<file path="config.mk">
export PLATFORM = ihp-sg13g2
export DESIGN_NAME = voice_allocator
export DESIGN_NICKNAME = d
export VERILOG_FILES = /design/src/rtl/voice_allocator_pkg.sv /design/src/rtl/voice_select.sv /design/src/rtl/voice_allocator.sv
export SDC_FILE = /design/constraint.sdc
export NUM_CORES = 1
export LEC_CHECK = 0
export ABC_AREA = 1
export BUFFER_PORTS_ARGS = -buffer_cell sg13g2_buf_2
export CORE_MARGIN = 22
export CORE_UTILIZATION = 40
export CTS_BUF_LIST = sg13g2_buf_4
export CTS_CLUSTER_SIZE = 6
export DETAILED_ROUTE_END_ITERATION = 8
export PLACE_DENSITY = 0.73
export SYNTH_ARGS = -nofsm -noshare
export SYNTH_HDL_FRONTEND = slang
export SYNTH_SLANG_ARGS = --single-unit
</file>
<file path="constraint.sdc">
create_clock -name clock_50_000_000 -period 2.5 [get_ports clock_50_000_000]
set_input_delay 0.25 -clock clock_50_000_000 [delete_from_list [all_inputs] [get_ports clock_50_000_000]]
set_output_delay 0.25 -clock clock_50_000_000 [all_outputs]
set_load 0.005 [all_outputs]
</file>
<file path="src/rtl/voice_allocator_pkg.sv">
// voice_allocator_pkg: shared MIDI message and voice types
package MIDI;
  typedef enum logic [2:0] {
    NOTE_OFF,
    NOTE_ON,
    POLY_PRESSURE,
    CONTROL_CHANGE,
    PROGRAM_CHANGE,
    CHANNEL_PRESSURE,
    PITCH_BEND,
    SYSTEM
  } message_type_t;
  typedef struct packed {
    message_type_t message_type;
    logic [6:0]    data_byte1;
    logic [6:0]    data_byte2;
  } message_t;
endpackage

package VOICE;
  typedef enum logic [1:0] {IDLE, HELD, RELEASING} voice_state_t;
  localparam logic [6:0] ALL_NOTES_OFF = 7'd123;
endpackage

</file>
<file path="src/rtl/voice_select.sv">
// voice_select: combinational choice of matching, lowest idle and steal voices
module voice_select
  import VOICE::*;
#(
  parameter int NUM_VOICES = 4,
  localparam int RW = $clog2(NUM_VOICES)
) (
  input  voice_state_t  state [NUM_VOICES],
  input  logic [6:0]    note  [NUM_VOICES],
  input  logic [RW-1:0] rank  [NUM_VOICES],
  input  logic [6:0]    key,
  output logic          match_valid,
  output logic [RW-1:0] match_index,
  output logic          held_valid,
  output logic [RW-1:0] held_index,
  output logic          idle_valid,
  output logic [RW-1:0] idle_index,
  output logic [RW-1:0] steal_index
);
  logic          rel_valid, old_valid;
  logic [RW-1:0] rel_index, rel_rank, old_index, old_rank;
  // downward scan lets the lowest index win the searches; oldest is the highest rank
  always_comb begin
    match_valid = 1'b0;
    match_index = '0;
    held_valid  = 1'b0;
    held_index  = '0;
    idle_valid  = 1'b0;
    idle_index  = '0;
    rel_valid   = 1'b0;
    rel_index   = '0;
    rel_rank    = '0;
    old_valid   = 1'b0;
    old_index   = '0;
    old_rank    = '0;
    for (int i = NUM_VOICES - 1; i >= 0; i--) begin
      if (state[i] != IDLE && note[i] == key) begin
        match_valid = 1'b1;
        match_index = RW'(i);
      end
      if (state[i] == HELD && note[i] == key) begin
        held_valid = 1'b1;
        held_index = RW'(i);
      end
      if (state[i] == IDLE) begin
        idle_valid = 1'b1;
        idle_index = RW'(i);
      end
      if (state[i] == RELEASING && (!rel_valid || rank[i] > rel_rank)) begin
        rel_valid = 1'b1;
        rel_index = RW'(i);
        rel_rank  = rank[i];
      end
      if (state[i] == HELD && (!old_valid || rank[i] > old_rank)) begin
        old_valid = 1'b1;
        old_index = RW'(i);
        old_rank  = rank[i];
      end
    end
    steal_index = rel_valid ? rel_index : old_index;
  end
endmodule

</file>
<file path="src/rtl/voice_allocator.sv">
// voice_allocator: polyphonic voice allocation with retrigger and age-based stealing
module voice_allocator
  import MIDI::*, VOICE::*;
#(
  parameter int NUM_VOICES = 4
) (
  input  logic                  clock_50_000_000,
  input  logic                  reset,
  input  message_t              message,
  input  logic                  message_ready,
  input  logic [NUM_VOICES-1:0] release_done,
  output voice_state_t          voice_state    [NUM_VOICES],
  output logic [6:0]            voice_note     [NUM_VOICES],
  output logic [6:0]            voice_velocity [NUM_VOICES],
  output logic [NUM_VOICES-1:0] voice_gate_on,
  output logic [NUM_VOICES-1:0] voice_gate_off
);
  localparam int RW = $clog2(NUM_VOICES);
  logic [RW-1:0]         rank [NUM_VOICES];
  logic                  note_on, note_off, all_off, match_valid, held_valid, idle_valid;
  logic [RW-1:0]         match_index, held_index, idle_index, steal_index, target;
  logic [NUM_VOICES-1:0] gate_on, gate_off;
  voice_select #(.NUM_VOICES(NUM_VOICES)) u_select (
    .state       (voice_state),
    .note        (voice_note),
    .rank        (rank),
    .key         (message.data_byte1),
    .match_valid (match_valid),
    .match_index (match_index),
    .held_valid  (held_valid),
    .held_index  (held_index),
    .idle_valid  (idle_valid),
    .idle_index  (idle_index),
    .steal_index (steal_index)
  );
  // decode the message and decide which voices start or release this cycle
  always_comb begin
    note_on  = message_ready && message.message_type == NOTE_ON && message.data_byte2 != 7'd0;
    note_off = message_ready && (message.message_type == NOTE_OFF ||
               (message.message_type == NOTE_ON && message.data_byte2 == 7'd0));
    all_off  = message_ready && message.message_type == CONTROL_CHANGE &&
               message.data_byte1 == ALL_NOTES_OFF;
    target   = match_valid ? match_index : idle_valid ? idle_index : steal_index;
    for (int i = 0; i < NUM_VOICES; i++) begin
      gate_on[i]  = note_on && target == RW'(i);
      gate_off[i] = voice_state[i] == HELD &&
                    (all_off || (note_off && held_valid && held_index == RW'(i)));
    end
  end
  // voice registers; an allocation overrides a same-cycle release_done
  always_ff @(posedge clock_50_000_000 or posedge reset) begin
    if (reset) begin
      for (int i = 0; i < NUM_VOICES; i++) begin
        voice_state[i]    <= IDLE;
        voice_note[i]     <= '0;
        voice_velocity[i] <= '0;
        rank[i]           <= RW'(i);
      end
      voice_gate_on  <= '0;
      voice_gate_off <= '0;
    end else begin
      voice_gate_on  <= gate_on;
      voice_gate_off <= gate_off;
      for (int i = 0; i < NUM_VOICES; i++) begin
        if (gate_on[i]) begin
          voice_state[i]    <= HELD;
          voice_note[i]     <= message.data_byte1;
          voice_velocity[i] <= message.data_byte2;
          rank[i]           <= '0;
        end else begin
          if (gate_off[i]) voice_state[i] <= RELEASING;
          else if (release_done[i] && voice_state[i] == RELEASING) voice_state[i] <= IDLE;
          if (note_on && rank[i] < rank[target]) rank[i] <= rank[i] + RW'(1);
        end
      end
    end
  end
endmodule

</file>
==> qor.json, run 1 <==
{
  "final.hold.worst_slack": {"value": 0.1966, "unit": "ns"},
  "setup_viol": {"value": 0},
  "detailedPlacementHpwl": {"value": 14.35, "unit": "mm"},
  "synth_top_flop_cell": {"value": "sg13g2_dfrbpq_1"},
  "synth.distinct_cells": {"value": 30},
  "metal3_routed_length": {"value": 7.420, "unit": "mm"},
  "run_status": {"value": "finished with violations"},
  "slew-limit-headroom": {"value": 88.17, "unit": "%"},
  "rsz_0062_raised_after_global_routing": {"value": "yes"},
  "main_combinational_cell_family_by_area_after_synthesis": {"value": "simple AND/OR/NAND/NOR gates"},
  "ctsLongestPathBuffers": {"value": 2},
  "synth.yosys.warnings": {"value": 1},
  "timing.critical_path.to_type": {"value": "flip-flop"},
  "synth_area": {"value": 0.007820, "unit": "mm²"},
  "num_tap_cells": {"value": 0},
  "layoutNonFillerInstCount": {"value": 673},
  "p_per_area": {"value": 460.8, "unit": "mW/mm²"},
  "cts_num_sinks": {"value": 80},
  "routed.top_layer": {"value": "Metal5"},
  "post-synth-top-count-cell": {"value": "sg13g2_dfrbpq_1"},
  "place.detailed.instances": {"value": 623},
  "leakage_dissipation": {"value": 654.6, "unit": "nW"},
  "drv_fanout": {"value": 1},
  "dr_total_vias": {"value": 4058},
  "antenna_violating_nets_post_route": {"value": 0},
  "groute.usage.overall": {"value": 7.000, "unit": "%"},
  "hold_viol": {"value": 0},
  "place_area": {"value": 0.008754, "unit": "mm²"},
  "layout-area-overhead-vs-synth": {"value": 19.70, "unit": "%"},
  "ctsHtreeMaxLevel": {"value": 4},
  "drt_iter0_drc": {"value": 218},
  "grt_pass1_wl": {"value": 26.60, "unit": "mm"},
  "floorplan.die.height": {"value": 183.8, "unit": "µm"},
  "violations_in_the_final_reports": {"value": "fanout limit"},
  "fp-row-count": {"value": 36},
  "critical_path_required": {"value": 2.66, "unit": "ns"},
  "vdd.ir_drop.worst": {"value": 0.008096, "unit": "V"},
  "yosys-top-cells-count": {"value": "80 x sg13g2_dfrbpq_1, 72 x sg13g2_nand2_1, 56 x sg13g2_nor2_1, 49 x sg13g2_a21oi_1, 45 x sg13g2_inv_1"},
  "setup.worst_path.start_class": {"value": "flip-flop"},
  "syn-instance-count": {"value": 519},
  "worstSetupPathType": {"value": "reg2reg"},
  "synth.top_cells.by_area": {"value": "sg13g2_dfrbpq_1 50%, sg13g2_nand2_1 6.7%, sg13g2_a21oi_1 5.7%"},
  "largest_net_degree_at_the_start_of_global_routing": {"value": 17},
  "layout-drive-gt1-share": {"value": 31.20, "unit": "%"},
  "cts-buffers-inserted": {"value": 17},
  "clk_transition_reported_paths": {"value": 0.04, "unit": "ns"},
  "fin_worst_skew": {"value": 0.01419, "unit": "ns"},
  "antenna_cells_inserted": {"value": 0},
  "timing.critical_path.arrival": {"value": 2.59, "unit": "ns"},
  "synthesis.area_per_instance": {"value": 15.07, "unit": "µm²"},
  "tritoncts": {"value": "done"},
  "synthSimpleGateAreaFrac": {"value": 25.94, "unit": "%"},
  "detail_route.vias_per_cell": {"value": 6.030},
  "synth-seq-area-share": {"value": 50.12, "unit": "%"},
  "routedLengthmetal2": {"value": 9.727, "unit": "mm"},
  "grt_antenna_before_repair": {"value": 0},
  "io_pins": {"value": 96},
  "layout_setup_ws": {"value": 0.07092, "unit": "ns"},
  "grt-ovfl-total": {"value": 0},
  "finalPower": {"value": 4.314, "unit": "mW"},
  "worst_skew_pair_latency": {"value": 0.29, "unit": "ns"},
  "metal4_length": {"value": 895, "unit": "µm"},
  "drc_errors": {"value": 0},
  "number_of_port_buffers": {"value": 95},
  "drv_slew": {"value": 0},
  "pre_cts_ws": {"value": 0.05133, "unit": "ns"},
  "placer_s_final_routability_congestion_estimate": {"value": 0.5389},
  "first_global_vias": {"value": 3925},
  "maxCapViolations": {"value": 0},
  "drt_wl_total": {"value": 18.06, "unit": "mm"},
  "firstDrtPassIters": {"value": 4},
  "fillers": {"value": 1108},
  "compound_gate_fraction_of_synth_area": {"value": 11.88, "unit": "%"},
  "final_min_period_over_clock_period": {"value": 97.16, "unit": "%"},
  "die_w": {"value": 183.8, "unit": "µm"},
  "synth.ff_latch_count": {"value": 80},
  "worst_slew_pin_slew": {"value": 0.2966, "unit": "ns"},
  "placeableCoreArea": {"value": 0.01901, "unit": "mm²"},
  "timing.hold.worst.class": {"value": "in2reg"},
  "fin_area": {"value": 0.009360, "unit": "mm²"},
  "synth.largest_area_cell": {"value": "sg13g2_dfrbpq_1"},
  "yosys-mux-area-fraction": {"value": 0, "unit": "%"},
  "cts.hold.buffers_added": {"value": 0},
  "synth_top_area_share": {"value": 50.12, "unit": "%"},
  "synth.net_count": {"value": 543},
  "final.min_clock_period": {"value": 2.429, "unit": "ns"},
  "cts_root_buffer": {"value": "sg13g2_buf_4"},
  "max_freq": {"value": 411.7, "unit": "MHz"},
  "crit_fanout": {"value": 8},
  "layout.nets": {"value": 699},
  "starting_utilization_of_the_core_area": {"value": 41.14, "unit": "%"},
  "design.die.area": {"value": 0.03379, "unit": "mm²"},
  "synth_xor_xnor_area_share": {"value": 5.383, "unit": "%"},
  "post_drt_wl_per_cell": {"value": 26.84, "unit": "µm"}
}
## path summary, 6_finish.rpt
| kind | start | depth (start not counted) | endpoint | slack (ns) |
|---|---|---|---|---|
| setup / recovery | rank[1] | 27 | rank[3] | 0.07 |
| hold / removal | message[0] | 3 | voice_velocity[0] | 0.20 |
| setup reg to reg | rank[1] | 27 | rank[3] | 0.07 |
| hold reg to reg | voice_velocity[25] | 2 | voice_velocity[25] | 0.29 |
| max in group asynchronous | reset | 5 | voice_state[5] | 1.54 |
| min in group asynchronous | reset | 2 | voice_velocity[21] | 0.28 |
## critical path, cell delays in order, from the launching register on
cell	delay, ns
sg13g2_dfrbpq_2	0.22
sg13g2_inv_4	0.04
sg13g2_buf_1	0.07
sg13g2_a22oi_1	0.14
sg13g2_inv_1	0.08
sg13g2_nand2_2	0.03
sg13g2_nand4_1	0.15
sg13g2_nand2_2	0.09
sg13g2_nand2_2	0.08
sg13g2_nand2_2	0.06
sg13g2_nand3_1	0.08
sg13g2_nand2_2	0.05
sg13g2_nand2_2	0.05
sg13g2_nand2_2	0.04
sg13g2_nand2_2	0.05
sg13g2_nand2_2	0.04
sg13g2_nand2_2	0.05
sg13g2_nand2_2	0.04
sg13g2_nand2_2	0.06
sg13g2_nand2_2	0.04
sg13g2_nand2_2	0.12
sg13g2_nand3_1	0.10
sg13g2_nand3_1	0.20
sg13g2_nor3_1	0.18
sg13g2_nor2b_1	0.09
sg13g2_nand2_1	0.07
sg13g2_nand2_1	0.05
sg13g2_nand3_1	0.04
## cells in the final DEF (no fill, tap or decap), drive strengths merged
cell type	instances
buf	180
nand2	108
dfrbpq	80
nor2	67
a21oi	52
inv	51
o21ai	39
nand3	21
xor2	17
xnor2	12
nand4	10
nor3	8
nor2b	8
nor4	7
a21o	4
nand2b	4
a22oi	2
a221oi	1
and2	1
nand3b	1
## repair_timing
item | in CTS | in global routing
resized for setup | 0 | 33
setup buffers | 0 | 33
setup endpoints to repair | 0 | 71
## stage by stage
stage | TNS, ns | utilization [%]
CTS | 0 | 47.36
global placement | 0 | 46.06
global route | -0.8384 | 49.25
finish | 0 | 49.25
detailed placement | 0 | 46.06
floorplan | 0 | -
## sequential cells by signal, indices dropped and copies added, names as in the netlist
| name | count |
|---|---|
| voice_note | 28 |
| voice_gate_off | 4 |
| voice_velocity | 28 |
| voice_state | 8 |
| rank | 8 |
| voice_gate_on | 4 |
## final cells by class
| type | count | area [µm²] | area share, % |
|---|---|---|---|
| repair buffers | 163 | 1415 | 15.12 |
| flip-flops and latches | 80 | 3932 | 42.00 |
| multi-input cells | 362 | 3464 | 37.00 |
| clock buffers | 17 | 246.8 | 2.636 |
| inverters | 51 | 303.0 | 3.237 |
## per-layer routing
layer | up-vias | GRT usage [%]
Metal1 | 2059 | -
Metal2 | 1840 | 17.93
Metal3 | 157 | 10.80
Metal4 | 2 | 0.1205
Metal5 | - | 0
## kinds of logic (layout without fill, tap and decap cells)
group,Yosys count,count (layout)
simple gates,235,235
xor+xnor,29,29
compound gates,98,98
flops,80,80
buf+inv,77,231
## report_power, final
| group | switching [mW] | internal (mW) |
|---|---|---|
| combinational | 0.727 | 0.586 |
| clock | 0.269 | 0.247 |
| sequential | 0.225 | 2.26 |
| total | 1.22 | 3.09 |
Power figures use the tool's default switching activity.
==> run 2: changes to the inputs <==
ABC_AREA = not set   (was 1)
==> qor.json, run 2 <==
{
  "place_area": {"value": 0.008653, "unit": "mm²", "change": "-1.2%"},
  "hold_viol": {"value": 0, "change": "unchanged"},
  "clk_transition_reported_paths": {"value": 0.05, "unit": "ns", "change": "about the same"},
  "post_drt_wl_per_cell": {"value": 31.71, "unit": "µm", "change": "+18%"},
  "drt_wl_total": {"value": 16.90, "unit": "mm", "change": "-6.4%"},
  "largest_net_degree_at_the_start_of_global_routing": {"value": 17, "change": "unchanged"},
  "cts.hold.buffers_added": {"value": 0, "change": "unchanged"},
  "grt_antenna_before_repair": {"value": 0, "change": "unchanged"},
  "synth.yosys.warnings": {"value": 1, "change": "unchanged"},
  "mostFrequentLayoutCell": {"value": "sg13g2_buf_2"},
  "maxCapViolations": {"value": 0, "change": "unchanged"},
  "leakage_dissipation": {"value": 681.7, "unit": "nW", "change": "+4.1%"},
  "run_status": {"value": "finished with violations"},
  "fp-row-count": {"value": 36, "change": "unchanged"},
  "grt-ovfl-total": {"value": 0, "change": "unchanged"},
  "synth_top_flop_cell": {"value": "sg13g2_dfrbpq_1"},
  "synth_top_area_share": {"value": 49.84, "unit": "%", "change": "-0.28 points"},
  "drv_fanout": {"value": 1, "change": "unchanged"},
  "metal4_length": {"value": 596, "unit": "µm", "change": "-33%"},
  "synth.ff_latch_count": {"value": 80, "change": "unchanged"},
  "firstDrtPassIters": {"value": 4, "change": "unchanged"},
  "drt_iter0_drc": {"value": 175, "change": "-20%"},
  "p_per_area": {"value": 508.1, "unit": "mW/mm²", "change": "+10%"},
  "crit_path_max_incr_delay": {"value": 0.33, "unit": "ns", "change": "+0.11 ns"},
  "synth_area": {"value": 0.007864, "unit": "mm²", "change": "+0.56%"},
  "critical_path_required": {"value": 2.66, "unit": "ns", "change": "about the same"},
  "crit_chain": {"value": "nor2b_2 -> a22oi_1 -> a21o_1 -> a221oi_1 -> nor4_1 -> o21ai_1 -> and2_1 -> mux4_1 -> o21ai_1 -> a21o_1 -> a21oi_2"},
  "synthesis.area_per_instance": {"value": 18.99, "unit": "µm²", "change": "+26%"},
  "synth.top_cells.by_area": {"value": "sg13g2_dfrbpq_1 50%, sg13g2_mux2_1 13%, sg13g2_xor2_1 5.2%"},
  "ctsLongestPathBuffers": {"value": 2, "change": "unchanged"},
  "yosys-top-cells-count": {"value": "80 x sg13g2_dfrbpq_1, 57 x sg13g2_mux2_1, 28 x sg13g2_xor2_1, 24 x sg13g2_o21ai_1"},
  "fin_area": {"value": 0.008943, "unit": "mm²", "change": "-4.5%"},
  "num_tap_cells": {"value": 0, "change": "unchanged"},
  "timing.critical_path.arrival": {"value": 2.49, "unit": "ns", "change": "-0.10 ns"},
  "crit_fanout": {"value": 7, "change": "-1"},
  "layout-drive-gt1-share": {"value": 25.70, "unit": "%", "change": "-5.5 points"},
  "violations_in_the_final_reports": {"value": "fanout limit"},
  "syn-instance-count": {"value": 414, "change": "-20%"},
  "final_min_period_over_clock_period": {"value": 93.19, "unit": "%", "change": "-4.0 points"},
  "placer_s_final_routability_congestion_estimate": {"value": 0.5371, "change": "-0.33%"},
  "setup.worst_path.start_class": {"value": "flip-flop"},
  "starting_utilization_of_the_core_area": {"value": 41.37, "unit": "%", "change": "+0.23 points"},
  "floorplan.die.height": {"value": 184.2, "unit": "µm", "change": "+0.21%"},
  "antenna_violating_nets_post_route": {"value": 0, "change": "unchanged"},
  "cts_num_sinks": {"value": 80, "change": "unchanged"},
  "timing.hold.worst.class": {"value": "in2reg"},
  "cts_root_buffer": {"value": "sg13g2_buf_4"},
  "worst_slew_pin_slew": {"value": 0.3522, "unit": "ns", "change": "+0.05559 ns"},
  "reg.largest.list": {"value": "voice_note (28), voice_velocity (28)"},
  "slew-limit-headroom": {"value": 85.95, "unit": "%", "change": "-2.2 points"},
  "ctsHtreeMaxLevel": {"value": 4, "change": "unchanged"},
  "crit_path_top_delay_cell": {"value": "sg13g2_mux4_1"},
  "totalNegativeSetupSlack": {"value": 0, "unit": "ns", "change": "unchanged"},
  "synth.distinct_cells": {"value": 34, "change": "+13%"},
  "tritoncts": {"value": "done"},
  "vdd.ir_drop.worst": {"value": 0.004528, "unit": "V", "change": "-44%"},
  "grt_pass1_wl": {"value": 25.57, "unit": "mm", "change": "-3.9%"},
  "max_freq": {"value": 429.2, "unit": "MHz", "change": "+4.3%"},
  "drc_errors": {"value": 0, "change": "unchanged"},
  "metal3_routed_length": {"value": 7.319, "unit": "mm", "change": "-1.4%"},
  "setup_slack_reg_to_reg": {"value": 0.17, "unit": "ns", "change": "+0.10 ns"},
  "die_w": {"value": 184.2, "unit": "µm", "change": "+0.21%"},
  "synth-seq-area-share": {"value": 49.84, "unit": "%", "change": "-0.28 points"},
  "design.die.area": {"value": 0.03393, "unit": "mm²", "change": "+0.42%"},
  "detail_route.vias_per_cell": {"value": 6.649, "change": "+10%"},
  "placeableCoreArea": {"value": 0.01901, "unit": "mm²", "change": "unchanged"},
  "fin_util": {"value": 47.05, "unit": "%", "change": "-2.2 points"},
  "layout-area-overhead-vs-synth": {"value": 13.73, "unit": "%"},
  "worst_skew_pair_latency": {"value": 0.28, "unit": "ns", "change": "about the same"},
  "routedLengthmetal2": {"value": 8.938, "unit": "mm", "change": "-8.1%"},
  "fin_worst_skew": {"value": 0.01113, "unit": "ns", "change": "-0.003059 ns"},
  "mostFrequentLayoutCells": {"value": "100 x sg13g2_buf_2, 80 x sg13g2_dfrbpq_1, 57 x sg13g2_mux2_1"},
  "number_of_port_buffers": {"value": 95, "change": "unchanged"},
  "groute.usage.overall": {"value": 6.684, "unit": "%", "change": "-0.32 points"},
  "layout.nets": {"value": 559, "change": "-20%"},
  "synth.net_count": {"value": 438, "change": "-19%"},
  "dr_total_vias": {"value": 3544, "change": "-13%"},
  "antenna_cells_inserted": {"value": 0, "change": "unchanged"},
  "worstSetupPathType": {"value": "reg2reg"},
  "drv_slew": {"value": 0, "change": "unchanged"},
  "cts-buffers-inserted": {"value": 17, "change": "unchanged"},
  "io_pins": {"value": 96, "change": "unchanged"},
  "detailedPlacementHpwl": {"value": 13.57, "unit": "mm", "change": "-5.5%"},
  "setup_viol": {"value": 0, "change": "unchanged"},
  "post-synth-top-count-cell": {"value": "sg13g2_dfrbpq_1"},
  "final.min_clock_period": {"value": 2.330, "unit": "ns", "change": "-0.09926 ns"},
  "first_global_vias": {"value": 3656, "change": "-6.9%"},
  "timing.critical_path.to_type": {"value": "flip-flop"},
  "synth.largest_area_cell": {"value": "sg13g2_dfrbpq_1"}
}
-- run 2: changes by cell type in the layout (fill, tap and decap cells not counted), sizes merged, moves of 11 or more --
cell	before	now
a21oi	52	22
o21ai	39	24
mux2	0	57
xor2	17	28
xnor2	12	0
a221oi	1	14
inv	51	23
nor2	67	20
nand2	108	21
buf	180	149
-- run 2: final cells by class --
| class | count | area, µm² |
|---|---|---|
| fillers | 1107 | 10060 |
| repair buffers | 132 | 1208 |
| flip-flops and latches | 80 | 3919 |
| clock buffers | 17 | 246.8 |
| inverters | 23 | 137.9 |
| multi-input cells | 281 | 3431 |
-- run 2: routing by layer --
layer | global-route usage [%] | up-vias | share of wire (%)
Metal3 | 10.52 | 127 | 43
Metal2 | 16.89 | 1645 | 53
Metal1 | - | 1765 | -
Metal4 | 0.06672 | 7 | 3.5
Metal5 | 0 | - | 0.28
-- run 2: cell families (layout without fill, tap and decap cells) --
group           after synthesis  after routing  synth area share, %
xor+xnor                     28             28                5.169
simple gates                116            116                13.59
buf+inv                      53            172                6.622
mux                          59             59                14.12
compound gates               78             78                10.66
flops                        80             80                49.84
-- run 2: critical path, delay by kind of cell (launching register included) --
| kind | cells | cell delay, ns |
|---|---|---|
| AOI/OAI and AO/OA | 7 | 1.04 |
| DFF | 1 | 0.26 |
| muxes | 1 | 0.33 |
| and+or+nand+nor | 3 | 0.55 |
-- run 2: stage by stage --
stage | power [mW] | worst slack [ns] | instances | hold WS (ns)
6_report | 4.544 | 0.1702 | 533 | 0.1964
5_1_grt | 4.780 | -0.002548 | 533 | 0.1592
4_1_cts | 4.547 | 0.09457 | 530 | 0.1807
3_5_place_dp | 4.024 | 0.09359 | 513 | 0.3096
3_3_place_gp | 3.979 | 0.1740 | 513 | 0.3083
2_1_floorplan | 3.590 | 0.5223 | 414 | 0.3070
-- run 2: worst paths after layout --
path | from | endpoint | depth (start not counted)
setup reg to reg | voice_state[1] | rank[6] | 11
hold / removal | message[1] | voice_velocity[8] | 2
hold reg to reg | voice_velocity[2] | voice_velocity[2] | 1
min in group asynchronous | reset | voice_velocity[6] | 2
max in group asynchronous | reset | voice_gate_on[2] | 5
setup / recovery | voice_state[1] | rank[6] | 11
-- run 2: power by group --
group	internal [mW]	switching, mW
Sequential	2.27	0.236
Clock	0.247	0.274
Combinational	0.778	0.739
Total	3.29	1.25
-- run 2: repair_timing --
item | 4_1_cts | 5_1_grt
setup endpoints to repair | 0 | 66
resized for setup | 0 | 2
setup buffers | 0 | 3
==> run 3: changes to the inputs <==
BUFFER_PORTS_ARGS = -buffer_cell sg13g2_buf_1   (was -buffer_cell sg13g2_buf_2)
==> qor.json, run 3 (synthesis results as in run 2) <==
{
  "swShare": {"value": 28.13, "unit": "%", "change": "+0.66 points"},
  "num_tap_cells": {"value": 0, "change": "unchanged"},
  "place.detailed.instances": {"value": 517, "change": "+0.78%"},
  "fin_area": {"value": 0.008753, "unit": "mm²", "change": "-2.1%"},
  "worst_skew_pair_latency": {"value": 0.29, "unit": "ns", "change": "about the same"},
  "layout_setup_ws": {"value": 0.1323, "unit": "ns", "change": "-0.03789 ns"},
  "slew-limit-headroom": {"value": 85.66, "unit": "%", "change": "-0.30 points"},
  "crit_path_max_incr_delay": {"value": 0.34, "unit": "ns", "change": "about the same"},
  "totalNegativeSetupSlack": {"value": 0, "unit": "ns", "change": "unchanged"},
  "antenna_cells_inserted": {"value": 0, "change": "unchanged"},
  "die_w": {"value": 184.2, "unit": "µm", "change": "unchanged"},
  "mostFrequentLayoutCell": {"value": "sg13g2_buf_1"},
  "violations_in_the_final_reports": {"value": "fanout limit"},
  "tritoncts": {"value": "done"},
  "crit_chain": {"value": "nor2b_2 -> a221oi_1 -> or3_1 -> a221oi_1 -> a221oi_1 -> o21ai_1 -> and2_1 -> mux4_1 -> o21ai_1 -> a21oi_1 -> o21ai_1"},
  "reg.largest.list": {"value": "voice_note (28), voice_velocity (28)"},
  "firstDrtPassIters": {"value": 4, "change": "unchanged"},
  "design.die.area": {"value": 0.03393, "unit": "mm²", "change": "unchanged"},
  "cp_num_buf_inv": {"value": 0, "change": "unchanged"},
  "finalPower": {"value": 4.485, "unit": "mW", "change": "-1.3%"},
  "floorplan.die.height": {"value": 184.2, "unit": "µm", "change": "unchanged"},
  "drv_fanout": {"value": 1, "change": "unchanged"},
  "max_freq": {"value": 422.4, "unit": "MHz", "change": "-1.6%"},
  "antenna_violating_nets_post_route": {"value": 0, "change": "unchanged"},
  "setup.worst_path.start_class": {"value": "flip-flop"},
  "final.hold.worst_slack": {"value": 0.2041, "unit": "ns", "change": "+0.007679 ns"},
  "drv_slew": {"value": 0, "change": "unchanged"},
  "io_pins": {"value": 96, "change": "unchanged"},
  "timing.critical_path.to_type": {"value": "flip-flop"},
  "p_per_area": {"value": 512.4, "unit": "mW/mm²", "change": "+0.85%"},
  "placeableCoreArea": {"value": 0.01901, "unit": "mm²", "change": "unchanged"},
  "hold_viol": {"value": 0, "change": "unchanged"},
  "cts_num_sinks": {"value": 80, "change": "unchanged"},
  "dr_total_vias": {"value": 3590, "change": "+1.3%"},
  "detailedPlacementHpwl": {"value": 13.91, "unit": "mm", "change": "+2.5%"},
  "endpoint_with_the_worst_hold_slack": {"value": "voice_state[7]"},
  "ctsLongestPathBuffers": {"value": 2, "change": "unchanged"},
  "timing.hold.worst.class": {"value": "in2reg"},
  "combinationalPowerShare": {"value": 32.5, "unit": "%", "change": "-0.9 points"},
  "seq_power_share": {"value": 55.9, "unit": "%", "change": "+0.8 points"},
  "crit_fanout": {"value": 7, "change": "unchanged"},
  "clockPowerShare": {"value": 11.6, "unit": "%", "change": "about the same"},
  "pre_cts_ws": {"value": 0.05029, "unit": "ns", "change": "-0.04331 ns"},
  "fin_worst_skew": {"value": 0.008352, "unit": "ns", "change": "-0.002783 ns"},
  "number_of_port_buffers": {"value": 95, "change": "unchanged"},
  "layout-drive-gt1-share": {"value": 5.926, "unit": "%", "change": "-20 points"},
  "metal3_routed_length": {"value": 7.423, "unit": "mm", "change": "+1.4%"},
  "worstSetupPathType": {"value": "reg2reg"},
  "cts-buffers-inserted": {"value": 17, "change": "unchanged"},
  "fillers": {"value": 1119, "change": "+1.1%"},
  "fp-row-count": {"value": 36, "change": "unchanged"},
  "critical_path_required": {"value": 2.65, "unit": "ns", "change": "about the same"},
  "detail_route.vias_per_cell": {"value": 6.648, "change": "about the same"},
  "final.min_clock_period": {"value": 2.368, "unit": "ns", "change": "+0.03789 ns"},
  "grt_antenna_before_repair": {"value": 0, "change": "unchanged"},
  "fin_util": {"value": 46.05, "unit": "%", "change": "-1.0 points"},
  "layout-area-overhead-vs-synth": {"value": 11.31, "unit": "%"},
  "r2r_end": {"value": "rank[4]"},
  "netSwitchingPower": {"value": 1.262, "unit": "mW", "change": "+1.1%"},
  "layoutNonFillerInstCount": {"value": 540, "change": "+1.3%"},
  "clk_transition_reported_paths": {"value": 0.05, "unit": "ns", "change": "about the same"},
  "worst_path_dominant_cell_family": {"value": "compound AO/OA/AOI/OAI gates"},
  "maxCapViolations": {"value": 0, "change": "unchanged"},
  "timing.rr.start": {"value": "voice_state[0]"},
  "groute.usage.overall": {"value": 6.911, "unit": "%", "change": "+0.23 points"},
  "layout.nets": {"value": 566, "change": "+1.3%"},
  "number_of_cells_on_the_worst_hold_path": {"value": 3, "change": "+1"},
  "mostFrequentLayoutCells": {"value": "137 x sg13g2_buf_1, 80 x sg13g2_dfrbpq_1, 57 x sg13g2_mux2_1"},
  "placer_s_final_routability_congestion_estimate": {"value": 0.5432, "change": "+1.1%"},
  "drc_errors": {"value": 0, "change": "unchanged"},
  "r2r.worst_path.cells": {"value": 11, "change": "unchanged"},
  "worst_slew_pin_slew": {"value": 0.3596, "unit": "ns", "change": "+0.007459 ns"},
  "leakage_dissipation": {"value": 684.2, "unit": "nW", "change": "+0.37%"},
  "setup_slack_reg_to_reg": {"value": 0.13, "unit": "ns", "change": "-0.04 ns"},
  "drt_iter0_drc": {"value": 273, "change": "+56%"},
  "min-delay-start": {"value": "release_done[0]"},
  "drt_wl_total": {"value": 17.21, "unit": "mm", "change": "+1.8%"},
  "starting_utilization_of_the_core_area": {"value": 41.37, "unit": "%", "change": "unchanged"},
  "run_status": {"value": "finished with violations"},
  "timing.critical_path.arrival": {"value": 2.52, "unit": "ns", "change": "+0.03 ns"},
  "crit_path_top_delay_cell": {"value": "sg13g2_mux4_1"},
  "setup_viol": {"value": 0, "change": "unchanged"},
  "place_area": {"value": 0.008446, "unit": "mm²", "change": "-2.4%"},
  "largest_net_degree_at_the_start_of_global_routing": {"value": 17, "change": "unchanged"},
  "metal4_length": {"value": 785, "unit": "µm", "change": "+32%"},
  "p_int": {"value": 3.223, "unit": "mW", "change": "-2.2%"},
  "final_min_period_over_clock_period": {"value": 94.71, "unit": "%", "change": "+1.5 points"},
  "ctsHtreeMaxLevel": {"value": 4, "change": "unchanged"},
  "grt_pass1_wl": {"value": 26.27, "unit": "mm", "change": "+2.7%"},
  "routedLengthmetal2": {"value": 8.987, "unit": "mm", "change": "+0.55%"},
  "post_drt_wl_per_cell": {"value": 31.86, "unit": "µm", "change": "+0.48%"},
  "first_global_vias": {"value": 3696, "change": "+1.1%"},
  "cts_root_buffer": {"value": "sg13g2_buf_4"},
  "vdd.ir_drop.worst": {"value": 0.003732, "unit": "V", "change": "-18%"},
  "grt-ovfl-total": {"value": 0, "change": "unchanged"}
}
==> run 3: timing repair <==
action	in CTS	in global routing
setup buffers	0	6
hold buffers	0	0
setup endpoints to repair	0	70
resized for setup	0	2
==> run 3: how the worst max path moves through the flow <==
stage,from,to,slack (ns),depth (start not counted)
floorplan,voice_state[2],rank[6],0.52,13
global placement,voice_state[0],voice_note[18],0.20,12
detailed placement,voice_state[0],voice_note[18],0.05,12
CTS,voice_state[0],voice_note[18],0.04,12
global route,voice_state[1],voice_note[15],-0.008,12
finish,voice_state[0],rank[4],0.13,11
==> run 3: routing by layer <==
layer | part of all wire (%) | up-vias | track usage (%)
Metal5 | 0.058 | - | 0
Metal4 | 4.6 | 2 | 0.1601
Metal3 | 43 | 160 | 10.58
Metal2 | 52 | 1642 | 17.76
Metal1 | - | 1786 | -
==> run 3: area by class of cell <==
| cell class | count | area, µm² | share of cell area (%) |
|---|---|---|---|
| Clock buffer | 17 | 246.8 | 2.819 |
| Inverter | 23 | 137.9 | 1.575 |
| Multi-Input combinational cell | 281 | 3431 | 39.20 |
| Sequential cell | 80 | 3919 | 44.78 |
| Timing Repair Buffer | 139 | 1018 | 11.63 |
==> run 3: power groups by stage <==
stage / registers, mW / logic [mW] / clock network, mW
6_report: 2.51 / 1.46 / 0.519
5_1_grt: 2.55 / 1.59 / 0.573
4_1_cts: 2.51 / 1.43 / 0.527
3_5_place_dp: 2.52 / 1.43 / 0
3_3_place_gp: 2.51 / 1.38 / 0
2_1_floorplan: 2.45 / 1.14 / 0
==> run 3: worst min-delay path: cells and delay by family <==
kind / cells / cell delay [ns]
AO/OA/AOI/OAI: 2 / 0.16
buffers and inverters: 1 / 0.05
